===== src/rtl/id_ex_stage.sv =====
// ID/EX pipeline register with operand forwarding, load-use bubble insertion,
// downstream-stall hold (with operand refresh while held) and flush.
module id_ex_stage #(
    parameter int DW = 32,
    parameter int AW = 4
) (
    input  logic          clk,
    input  logic          reset,
    input  logic          id_valid,
    input  logic [AW-1:0] id_op1,
    input  logic [AW-1:0] id_op2,
    input  logic [AW-1:0] id_dReg,
    input  logic [DW-1:0] id_rdData1,
    input  logic [DW-1:0] id_rdData2,
    input  logic [DW-1:0] id_imm,
    input  logic [7:0]    id_ctrl,
    input  logic          ex_stall,
    input  logic          flush,
    input  logic          mem_we,
    input  logic [AW-1:0] mem_dReg,
    input  logic [DW-1:0] mem_data,
    input  logic          wb_we,
    input  logic [AW-1:0] wb_dReg,
    input  logic [DW-1:0] wb_data,
    output logic          ex_valid,
    output logic [DW-1:0] ex_opA,
    output logic [DW-1:0] ex_opB,
    output logic [DW-1:0] ex_imm,
    output logic [AW-1:0] ex_dReg,
    output logic [7:0]    ex_ctrl,
    output logic          id_stall,
    output logic [15:0]   stall_count
);

    // r14/r15 are write-protected in the register file, so a pending write
    // to them never lands and must not be forwarded.
    localparam logic [AW-1:0] PROT_A = AW'(14);
    localparam logic [AW-1:0] PROT_B = AW'(15);

    logic          r_valid;
    logic [DW-1:0] r_opA;
    logic [DW-1:0] r_opB;
    logic [DW-1:0] r_imm;
    logic [AW-1:0] r_dReg;
    logic [7:0]    r_ctrl;
    logic [AW-1:0] r_src1;
    logic [AW-1:0] r_src2;
    logic [15:0]   r_stall_count;

    logic          w_mem_elig;
    logic          w_wb_elig;
    logic          w_hold;
    logic          w_load_use;
    logic [DW-1:0] w_capA;
    logic [DW-1:0] w_capB;
    logic [DW-1:0] w_holdA;
    logic [DW-1:0] w_holdB;

    // Operand select: MEM result is newer than WB, so it wins when both match.
    function automatic logic [DW-1:0] fwd_sel(
        input logic [AW-1:0] src,
        input logic [DW-1:0] dflt,
        input logic          m_ok,
        input logic [AW-1:0] m_reg,
        input logic [DW-1:0] m_dat,
        input logic          w_ok,
        input logic [AW-1:0] w_reg,
        input logic [DW-1:0] w_dat
    );
        if (m_ok && (m_reg == src))
            return m_dat;
        else if (w_ok && (w_reg == src))
            return w_dat;
        else
            return dflt;
    endfunction

    // Forwarding eligibility, hazard detection and operand candidates.
    always_comb begin
        w_mem_elig = mem_we && (mem_dReg != PROT_A) && (mem_dReg != PROT_B);
        w_wb_elig  = wb_we  && (wb_dReg  != PROT_A) && (wb_dReg  != PROT_B);
        // A bubble (r_valid = 0) never blocks and never causes a hazard.
        w_hold     = ex_stall && r_valid;
        w_load_use = r_valid && r_ctrl[1] && r_ctrl[0] && id_valid &&
                     ((r_dReg == id_op1) || (r_dReg == id_op2));
        w_capA  = fwd_sel(id_op1, id_rdData1, w_mem_elig, mem_dReg, mem_data,
                          w_wb_elig, wb_dReg, wb_data);
        w_capB  = fwd_sel(id_op2, id_rdData2, w_mem_elig, mem_dReg, mem_data,
                          w_wb_elig, wb_dReg, wb_data);
        // While held, keep refreshing operands so a result retiring during the
        // stall is not lost.
        w_holdA = fwd_sel(r_src1, r_opA, w_mem_elig, mem_dReg, mem_data,
                          w_wb_elig, wb_dReg, wb_data);
        w_holdB = fwd_sel(r_src2, r_opB, w_mem_elig, mem_dReg, mem_data,
                          w_wb_elig, wb_dReg, wb_data);
    end

    // Stage register: flush > downstream hold > load-use bubble > capture.
    always_ff @(posedge clk or negedge reset) begin
        if (!reset) begin
            r_valid       <= 1'b0;
            r_opA         <= '0;
            r_opB         <= '0;
            r_imm         <= '0;
            r_dReg        <= '0;
            r_ctrl        <= '0;
            r_src1        <= '0;
            r_src2        <= '0;
            r_stall_count <= '0;
        end else if (flush) begin
            r_valid <= 1'b0;
        end else if (w_hold) begin
            r_opA <= w_holdA;
            r_opB <= w_holdB;
        end else if (w_load_use) begin
            r_valid <= 1'b0;
            if (r_stall_count != 16'hFFFF)
                r_stall_count <= r_stall_count + 16'd1;
        end else begin
            r_valid <= id_valid;
            r_opA   <= w_capA;
            r_opB   <= w_capB;
            r_imm   <= id_imm;
            r_dReg  <= id_dReg;
            r_ctrl  <= id_ctrl;
            r_src1  <= id_op1;
            r_src2  <= id_op2;
        end
    end

    assign ex_valid    = r_valid;
    assign ex_opA      = r_opA;
    assign ex_opB      = r_opB;
    assign ex_imm      = r_imm;
    assign ex_dReg     = r_dReg;
    assign ex_ctrl     = r_ctrl;
    assign stall_count = r_stall_count;
    assign id_stall    = w_load_use || w_hold;

endmodule

===== config.mk =====
export PLATFORM = ihp-sg13g2
export DESIGN_NAME = id_ex_stage
export DESIGN_NICKNAME = d
export VERILOG_FILES = /design/src/rtl/id_ex_stage.sv
export SDC_FILE = /design/constraint.sdc
export NUM_CORES = 1
export LEC_CHECK = 0
export BUFFER_PORTS_ARGS = -buffer_cell sg13g2_buf_4
export CAP_MARGIN = 20
export CORE_ASPECT_RATIO = 0.7
export CORE_UTILIZATION = 50
export DETAILED_ROUTE_END_ITERATION = 10
export GPL_TIMING_DRIVEN = 0
export PLACE_DENSITY_LB_ADDON = 0.12
export SLEW_MARGIN = 40
export SYNTH_ARGS = -nofsm -noshare
export SYNTH_HDL_FRONTEND = slang
export SYNTH_SLANG_ARGS = --single-unit

===== constraint.sdc =====
create_clock -name clk -period 2.65 [get_ports clk]
set_input_delay 0.6625 -clock clk [delete_from_list [all_inputs] [get_ports clk]]
set_output_delay 0.6625 -clock clk [all_outputs]
set_load 0.05 [all_outputs]

; ---- Word-level counts from Yosys, hierarchy flattened
; Index checks and enable logic that the tools add are counted.
[op_classes]
addsub = 1
n_eq_ne = 19
mux = 15
bitwise = 3
n_reduce_logical = 23
[ops]
columns = op, n
row1 = $mux W32, 12
row2 = $eq A4 B4 Y1, 10
row3 = $logic_and A1 B1 Y1, 17
row4 = $add A16 B1 Y16 const B, 1
row5 = $ne A16 B16 Y1 const B, 1
row6 = $ne A4 B4 Y1 const B, 4
row7 = $reduce_and A3 Y1, 3
row8 = $ne A3 B1 Y1 const B, 2
row9 = $ne A2 B2 Y1 const B, 2
row10 = $reduce_and A4 Y1, 1
row11 = $mux W1, 3
row12 = $not A1 Y1, 3
row13 = $logic_or A1 B1 Y1, 2
[totals]
regBits = 133
in_bits = 195
output_inout_bits = 126

; ---- Depth between registers and ports, before layout
; Gate-level depths: netlist of run 1.
[depth]
word_depth = 8
ltp_mapped = 11

; ---- Worst setup path before layout of run 1
; Ideal clock, no wire load.
[synth_path]
path_type = input to output
startpoint = input port id_op1[0]
endpoint = output port id_stall
t_arrival_ns = 1.288
t_required_ns = 1.987
slack_ns = 0.699
path_stages = 5
path_buffers = 1
path_cell_list = xor2_1 > nor4_1 > o21ai_1 > buf_2 > nand2_1
[synth_via]
elab_chain_len = 4
[synth_lines]
columns = element, line
row1 = start: declaration, 10  ; input logic [AW-1:0] id_op1,
row2 = $eq A4 B4 Y1, 85  ; ((r_dReg == id_op1) || (r_dReg == id_op2));
row3 = $logic_or A1 B1 Y1, 85
row4 = $logic_and A1 B1 Y1, 84  ; w_load_use = r_valid && r_ctrl[1] && r_ctrl[0] && id_valid &&
row5 = $logic_or A1 B1 Y1, 138  ; assign id_stall = w_load_use || w_hold;
row6 = end: declaration, 31  ; output logic id_stall,
; No other way between the ends.

; ---- Worst setup path after layout of run 1
[layout_path]
startpoint = input port id_op2[3]
endpoint = output port id_stall
[layout_via]
elab_chain_len = 4
[layout_lines]
columns = element, line
row1 = start: declaration, 11  ; input logic [AW-1:0] id_op2,
row2 = $eq A4 B4 Y1, 85
row3 = $logic_or A1 B1 Y1, 85
row4 = $logic_and A1 B1 Y1, 84
row5 = $logic_or A1 B1 Y1, 138
; No other way between the ends.

==> impl_metrics.toml, run 1 <==
[status]
status = "finished with violations"
violations = "max-fanout violations"

[grt]
grt_pass1_wl_um = 58200
grt_max_degree = 17
grtUsageTotal = 0.126
grt_pass1_vias = 7498
antenna_found_initial = 0
overflow = 0

[logic_synthesis]
yosys.area.top_type = "dfrbpq_1"
yosysWarnings = 1
yosys-top-cells-area = "dfrbpq_1 (46%), mux2_1 (23%), a221oi_1 (6.6%)"
synth.top_cells.by_count = "mux2_1 (180), dfrbpq_1 (133), nor2_1 (104)"
netlist_instances = 751
synth_seq_cells = 133
synthDistinctLibCells = 25
syn_area_mm2 = 0.0140
seq_area_frac_synth = 0.464
synth_most_common_cell = "mux2_1"
synth_top_flop_cell = "dfrbpq_1"
synth_top_cell_area_share = 0.464
syn_avg_cell_area_um2 = 18.7
synth_fp_nets = 946

[die]
ioPinCount = 321
die_x_um = 235
rows = 36
coreArea_mm2 = 0.0272
die_h_um = 175
die-area_mm2 = 0.0412
tapCellCount = 0
start_util = 0.517

[flow_run]
cap_violations = 0

[timing]
tns_ns = 0
min_period_ns = 2.15
slew_headroom = 0.880
period_share = 0.812
finalHoldViolations = 0
setup_viol = 0
skew_ns = 0.00640
worst_pin_slew_ns = 0.301
timing.final.ws_setup_ns = 0.498
drv_fanout = 1
slew_viol_final = 0
whs_ns = 0.294
timing.fmax_mhz = 465
rsz0062_at_grt = "false"

[route]
routed_wl_um = 39800
routed_via_density = 5.92
wl_per_cell_um = 33.7
initialDrtViolationCount = 404
vias = 6980
first_pass_iters = 6
remaining_drc_errors = 0
ant_nets = 0

[worst_hold_path]
hp-class = "flip-flop to flip-flop"

[place]
dp_cells = 1125
gp_congestion = 0.592
dp_slack_ns = 0.300
portBuffers = 311
dp_hpwl_um = 32700

[layout]
areaGrowthSynthToFinish_pct = 46.3
nNetsFinal = 1371
fillers = 1152
antenna_cells = 0
fin_cells = 1179
drive_gt1_frac = 0.348

[setup_path]
worstPathRequired_ns = 1.99
critPathKind = "primary input to primary output"
end_kind = "primary output"
startpoint_type = "primary input"
arrival_ns = 1.49
critPathMaxFanout = 6

[cts]
cts_tree = "done"
cts_buffer_depth = 3
clock_latency_ns = 0.37
cts.sinks = 133
cts-root-buf = "buf_8"
cts_setup_buffers = 0
post_cts_resized = 0
cts_hold_buf = 0
numCtsBuffers = 49
h-tree-depth = 5
path_clk_slew_ns = 0.02

[pwr]
peakVddDrop_mv = 7.83
power.density_mw_per_mm2 = 351
p_leak_uw = 0.613
finalPower_uw = 7210
## registers in the layout, summed over array words and instances (netlist names)
| register | cells |
|---|---|
| ex_opA | 32 |
| ex_valid | 1 |
| ex_ctrl | 8 |
| r_src2 | 4 |
| stall_count | 16 |
| r_src1 | 4 |
| ex_dReg | 4 |
| ex_imm | 32 |
| ex_opB | 32 |
## layer usage
metal	global-route usage	vias up	wire length [µm]
Metal1	-	3552	-
Metal2	0.292	3228	19700
Metal3	0.216	194	18800
Metal4	0.000736	6	1290
Metal5	0	-	33
## final cells by class
type / count / area (µm²) / share of cell area
clock buffer: 49 / 1500 / 0.0732
clock inverter: 5 / 27.2 / 0.00132
sequential: 133 / 6520 / 0.317
buffer: 60 / 664 / 0.0323
timing repair buffer: 374 / 4970 / 0.242
multi-input combinational: 461 / 6340 / 0.308
inverter: 97 / 528 / 0.0257
## placed cells by master (no fill, tap or decap), drive strengths merged
| cell | count |
|---|---|
| xor2 | 18 |
| a21o | 1 |
| buf | 483 |
| a221oi | 64 |
| and2 | 2 |
| nor4 | 7 |
| nand4 | 10 |
| nor2b | 1 |
| or3 | 2 |
| mux2 | 180 |
| and3 | 1 |
| o21ai | 5 |
| nand3 | 8 |
| dfrbpq | 133 |
| xnor2 | 36 |
| nand2 | 11 |
| a21oi | 4 |
| inv | 102 |
| and4 | 5 |
| nor2 | 106 |
## critical path, stage by stage
cell and delay, ns:
buf_4 0.08, xor2_1 0.11, nor4_1 0.22, o21ai_1 0.10, buf_2 0.12, nand2_1 0.06
buf_4 0.15
## metrics by stage
stage                     utilization  area (µm²)
after CTS                       0.756       20500
after detailed placement        0.700       19000
after global placement          0.683       18600
after global routing            0.756       20500
final                           0.756       20500
after floorplan                     -       14000
## path summary, 6_finish.rpt
kind                                            start                         end  slack (ns)  cells past startpoint
setup / recovery                            id_op2[3]                    id_stall        0.50                      7
hold / removal             stall_count[5]$_DFFE_PN0P_  stall_count[5]$_DFFE_PN0P_        0.29                      1
setup reg to reg               ex_dReg[3]$_DFFE_PN0P_      ex_opB[21]$_DFFE_PN0P_        0.84                     10
hold reg to reg            stall_count[5]$_DFFE_PN0P_  stall_count[5]$_DFFE_PN0P_        0.29                      1
max in group asynchronous                       reset      ex_imm[29]$_DFFE_PN0P_        1.04                      6
min in group asynchronous                       reset      ex_opB[26]$_DFFE_PN0P_        0.89                      3
## kinds of logic (layout without fill, tap and decap cells)
logic type,Yosys count,after routing,share of synthesized area
simple gates,153,153,0.0899
compound gates,74,74,0.0729
buf+inv,157,585,0.0849
xor+xnor,54,54,0.0558
mux,180,180,0.233
flops,133,133,0.464
## power by group
group          internal [µW]  switching, µW
clock network           1790            767
logic                    689            823
registers               3020            117
total                   5500           1710
No activity file was read; power rests on OpenSTA's default activity.
==> run 2: changes to the inputs <==
clock period = 2 ns   (was 2.65 ns; I/O delays follow)
==> run 2 against run 1 <==
Net effect:
- the flow still finishes with violations (max-fanout violations)
- setup slack got worse by 0.30 ns
- clock power rose by 33%
- clock skew about the same
- worst hold slack is essentially flat
- via count is 0.63% lower
- global-route usage is the same
- design area grew 0.11%
- wire length hardly changed
- combinational power rose by 33%
- non-clock buffer count stayed put
- utilization grew 0.080 points
- final cell count unchanged
- largest cell class unchanged
- highest routed layer unchanged
==> impl_metrics.toml, run 2 (synthesized netlist as in run 1, its figures left out) <==
[status]
status = "finished with violations"
violations = "max-fanout violations"

[timing]
slew_headroom = 0.875
tns_ns = 0
finalHoldViolations = 0
setup_viol = 0
min_period_ns = 1.81
slew_viol_final = 0
timing.fmax_mhz = 553
rsz0062_at_grt = "false"
skew_ns = 0.00605
worst_pin_slew_ns = 0.313
drv_fanout = 1
period_share = 0.903

[setup_path]
end_kind = "primary output"
arrival_ns = 1.31
worstPathRequired_ns = 1.50
critPathKind = "flip-flop to primary output"
startpoint_type = "flip-flop"
regToRegSetupSlack_ns = 0.22
critPathMaxFanout = 6

[route]
ant_nets = 0
routed_wl_um = 39800
wl_per_cell_um = 33.8
initialDrtViolationCount = 433
routed_via_density = 5.88
vias = 6936
remaining_drc_errors = 0
first_pass_iters = 5

[pwr]
pwr-share-clk = 0.355
power_switching_uw = 2270
p_leak_uw = 0.612
combPwrFrac = 0.210
swShare = 0.237
power.density_mw_per_mm2 = 465
p_seq_frac = 0.435
peakVddDrop_mv = 10.4
p_int_uw = 7290

[layout]
areaGrowthSynthToFinish_pct = 46.5
nNetsFinal = 1371
antenna_cells = 0
final_cell_mix = "buf_4 (316), mux2_1 (180), dfrbpq_1 (133), nor2_1 (104), inv_1 (102)"
drive_gt1_frac = 0.349
fin_util = 0.757
mostFrequentLayoutCell = "buf_4"

[die]
die_x_um = 235
ioPinCount = 321
start_util = 0.517
die_h_um = 175
rows = 36
tapCellCount = 0
coreArea_mm2 = 0.0272
die-area_mm2 = 0.0412

[place]
portBuffers = 311
gp_congestion = 0.592
dp_hpwl_um = 32700

[worst_hold_path]
hp-class = "flip-flop to flip-flop"

[grt]
grt_max_degree = 17
grt_pass1_wl_um = 58200
overflow = 0
grt_pass1_vias = 7498
grtUsageTotal = 0.126
antenna_found_initial = 0

[flow_run]
cap_violations = 0

[cts]
cts_setup_buffers = 0
numCtsBuffers = 49
h-tree-depth = 5
clock_latency_ns = 0.37
cts_tree = "done"
cts_hold_buf = 0
cts-root-buf = "buf_8"
cts_buffer_depth = 3
path_clk_slew_ns = 0.02
cts.sinks = 133
[run 2: changes by cell type in the layout (fill, tap and decap cells not counted)]
cell and change:
nor4_2 +2, nor4_1 -2
[run 2: final timing paths]
| path | end | depth (start not counted) | start |
|---|---|---|---|
| max | id_stall | 6 | ex_dReg[3]$_DFFE_PN0P_ |
| min | stall_count[5]$_DFFE_PN0P_ | 1 | stall_count[5]$_DFFE_PN0P_ |
| max reg2reg | ex_opA[17]$_DFFE_PN0P_ | 10 | ex_dReg[3]$_DFFE_PN0P_ |
| min in group asynchronous | ex_opB[26]$_DFFE_PN0P_ | 3 | reset |
| min reg2reg | stall_count[5]$_DFFE_PN0P_ | 1 | stall_count[5]$_DFFE_PN0P_ |
| max in group asynchronous | ex_imm[29]$_DFFE_PN0P_ | 6 | reset |
[run 2: final cells by class]
cell class / count / area, µm²
multi-input cells: 461 / 6360
clock inverters: 5 / 27.2
flip-flops and latches: 133 / 6520
clock buffers: 49 / 1500
repair buffers: 374 / 4970
inverters: 97 / 528
fillers: 1150 / 6600
plain buffers: 60 / 664
[run 2: power by group through the flow]
stage	combinational (µW)	clock, µW	sequential, µW
final	2010	3400	4160
after global routing	2110	3540	4200
after CTS	2010	3400	4160
after detailed placement	2010	0	4180
after global placement	1950	0	4180
after floorplan	560	0	4720
[run 2: repair_timing]
action / CTS / global route
hold endpoints to repair: 0 / 0
resized for setup: 0 / 2
endpoints found under the setup margin: 0 / 1
[run 2: layer usage]
metal | GRT usage | up-vias | wire, µm
Metal3 | 0.216 | 175 | 18800
Metal4 | 0.000736 | 4 | 1090
Metal2 | 0.292 | 3202 | 19900
Metal1 | - | 3555 | -
Metal5 | 0 | - | 30
[run 2: stage by stage]
stage | area [µm²] | std cells | setup WS, ns | power, µW | hold slack (ns)
after detailed placement | 19000 | 1125 | -0.188 | 6190 | 0.291
after CTS | 20500 | 1179 | 0.0930 | 9580 | 0.298
final | 20600 | 1179 | 0.193 | 9570 | 0.294
after global routing | 20600 | 1179 | 0.0392 | 9840 | 0.293
after floorplan | 14000 | 751 | 0.228 | 5280 | 0.325
after global placement | 18600 | 1062 | 0.0758 | 6130 | 0.285
[run 2: critical path, stage by stage, from the launching register on]
cell and delay (ns):
dfrbpq_1 0.22, xor2_1 0.13, nor4_2 0.18, o21ai_1 0.09
buf_2 0.11, nand2_1 0.06, buf_4 0.14
==> run 3: changes to the inputs <==
CTS_BUF_LIST = sg13g2_buf_8   (was default)
PLACE_DENSITY = 0.89   (was default)
PLACE_DENSITY_LB_ADDON = default   (was 0.12)
==> run 3 against run 2 <==
Net effect:
- critical path depth rose by 3
- critical endpoint is now ex_opA[17]$_DFFE_PN0P_
- clock power shrank 21%
- the flow still finishes with violations (max-fanout violations)
- design area fell by 1.8%
- register-to-register slack about the same
- largest power group unchanged
- largest cell class unchanged
==> impl_metrics.toml, run 3 (synthesized netlist as in run 1, its figures left out) <==
[setup_path]
startpoint_type = "primary input"
reg2reg_from = "ex_dReg[3]$_DFFE_PN0P_"
reg2reg_to = "ex_opA[27]$_DFFE_PN0P_"
regToRegSetupSlack_ns = 0.23
critPathKind = "primary input to flip-flop"
arrival_ns = 2.07
end_kind = "flip-flop"
reg2reg_depth = 10
critPathMaxFanout = 8
worstPathRequired_ns = 2.18

[status]
status = "finished with violations"
violations = "max-fanout violations"

[route]
wl_per_cell_um = 35.3
wl_metal4_um = 1360
remaining_drc_errors = 0
first_pass_iters = 4
wl_metal3_um = 20300
routed_wl_um = 41600
ant_nets = 0
initialDrtViolationCount = 387
routed_via_density = 6.02
wl_metal2_um = 19900
vias = 7099

[pwr]
p_int_uw = 6720
p_leak_uw = 0.629
swShare = 0.243
power_switching_uw = 2160
pwr-share-clk = 0.303
power.density_mw_per_mm2 = 439
combPwrFrac = 0.228
p_seq_frac = 0.469
finalPower_uw = 8880
peakVddDrop_mv = 5.68

[place]
gp_congestion = 0.602
portBuffers = 311
dp_hpwl_um = 34000

[die]
tapCellCount = 0
ioPinCount = 321
die_h_um = 175
die_x_um = 235
coreArea_mm2 = 0.0272
rows = 36
start_util = 0.517
die-area_mm2 = 0.0412

[cts]
cts.sinks = 133
cts_tree = "done"
cts-root-buf = "buf_8"
h-tree-depth = 5
path_clk_slew_ns = 0.02
cts_buffer_depth = 3
cts_hold_buf = 0
clock_latency_ns = 0.30
numCtsBuffers = 49
cts_setup_buffers = 0
post_cts_resized = 0

[timing]
slew_headroom = 0.879
slew_viol_final = 0
period_share = 0.945
min_period_ns = 1.89
skew_ns = 0.0119
drv_fanout = 1
finalHoldViolations = 0
setup_viol = 0
rsz0062_at_grt = "false"
worst_pin_slew_ns = 0.304
timing.fmax_mhz = 529

[grt]
overflow = 0
antenna_found_initial = 0
grtUsageTotal = 0.130
grt_pass1_vias = 7667
grt_max_degree = 17
grt_pass1_wl_um = 60200

[layout]
final_cell_mix = "buf_4 (316), mux2_1 (180), dfrbpq_1 (133), nor2_1 (104), inv_1 (102)"
antenna_cells = 0
areaGrowthSynthToFinish_pct = 43.8
mostFrequentLayoutCell = "buf_4"
fin_util = 0.743
drive_gt1_frac = 0.348
nNetsFinal = 1371

[worst_hold_path]
hold_depth = 1
hold_path.startpoint = "stall_count[5]$_DFFE_PN0P_"
hp-class = "flip-flop to flip-flop"
worstHoldEndpoint = "stall_count[5]$_DFFE_PN0P_"

[flow_run]
cap_violations = 0
run 3: cell types whose count changed in the layout (fill, tap and decap cells not counted):
cell	change
buf_16	-16
nor4_2	-2
nor4_1	+2
buf_8	+16
run 3: final cells by class:
cell class                      instances  area, µm²
Sequential cell                       133       6520
Buffer                                 60        664
Clock inverter                          5       27.2
Fill cell                            1156       6970
Timing Repair Buffer                  374       4970
Clock buffer                           49       1160
Inverter                               97        528
Multi-Input combinational cell        461       6340
run 3: power groups by stage:
stage          clock network (µW)  logic, µW  registers [µW]
2_1_floorplan                   0        560            4720
3_3_place_gp                    0       1950            4180
3_5_place_dp                    0       2010            4180
4_1_cts                      2700       2020            4160
5_1_grt                      2830       2110            4190
6_report                     2690       2020            4160
run 3: stage by stage:
step | worst slack [ns] | instances | TNS [ns] | hold WS, ns | instance area, µm²
global route | 0.0392 | 1179 | 0 | 0.308 | 20200
global placement | 0.0520 | 1062 | 0 | 0.284 | 18600
finish | 0.111 | 1179 | 0 | 0.292 | 20200
CTS | 0.138 | 1179 | 0 | 0.299 | 20200
detailed placement | -0.148 | 1125 | -5.61 | 0.297 | 19000
floorplan | 0.228 | 751 | 0 | 0.325 | 14000
run 3: how the worst max path moves through the flow:
stage | from | slack [ns] | depth (start not counted) | end
4_1_cts | wb_dReg[1] | 0.14 | 9 | ex_opA[20]$_DFFE_PN0P_
6_report | wb_dReg[1] | 0.11 | 9 | ex_opA[17]$_DFFE_PN0P_
5_1_grt | ex_dReg[3]$_DFFE_PN0P_ | 0.04 | 10 | ex_opA[29]$_DFFE_PN0P_
3_3_place_gp | wb_dReg[1] | 0.05 | 8 | ex_opA[4]$_DFFE_PN0P_
3_5_place_dp | wb_dReg[1] | -0.15 | 9 | ex_opA[17]$_DFFE_PN0P_
2_1_floorplan | id_op1[0] | 0.23 | 9 | ex_dReg[0]$_DFFE_PN0P_
run 3: routing by layer:
| layer | up-vias | part of all wire | global-route usage |
|---|---|---|---|
| Metal1 | 3552 | - | - |
| Metal2 | 3353 | 0.48 | 0.293 |
| Metal4 | 4 | 0.033 | 0.00484 |
| Metal3 | 190 | 0.49 | 0.230 |
| Metal5 | - | 0.00075 | 0 |
run 3: critical path, cell delays in order:
cell      delay, ns
buf_2          0.10
xnor2_1        0.10
nand4_1        0.18
nor2_2         0.20
buf_2          0.16
buf_1          0.26
mux2_1         0.22
a221oi_1       0.19
mux2_1         0.15
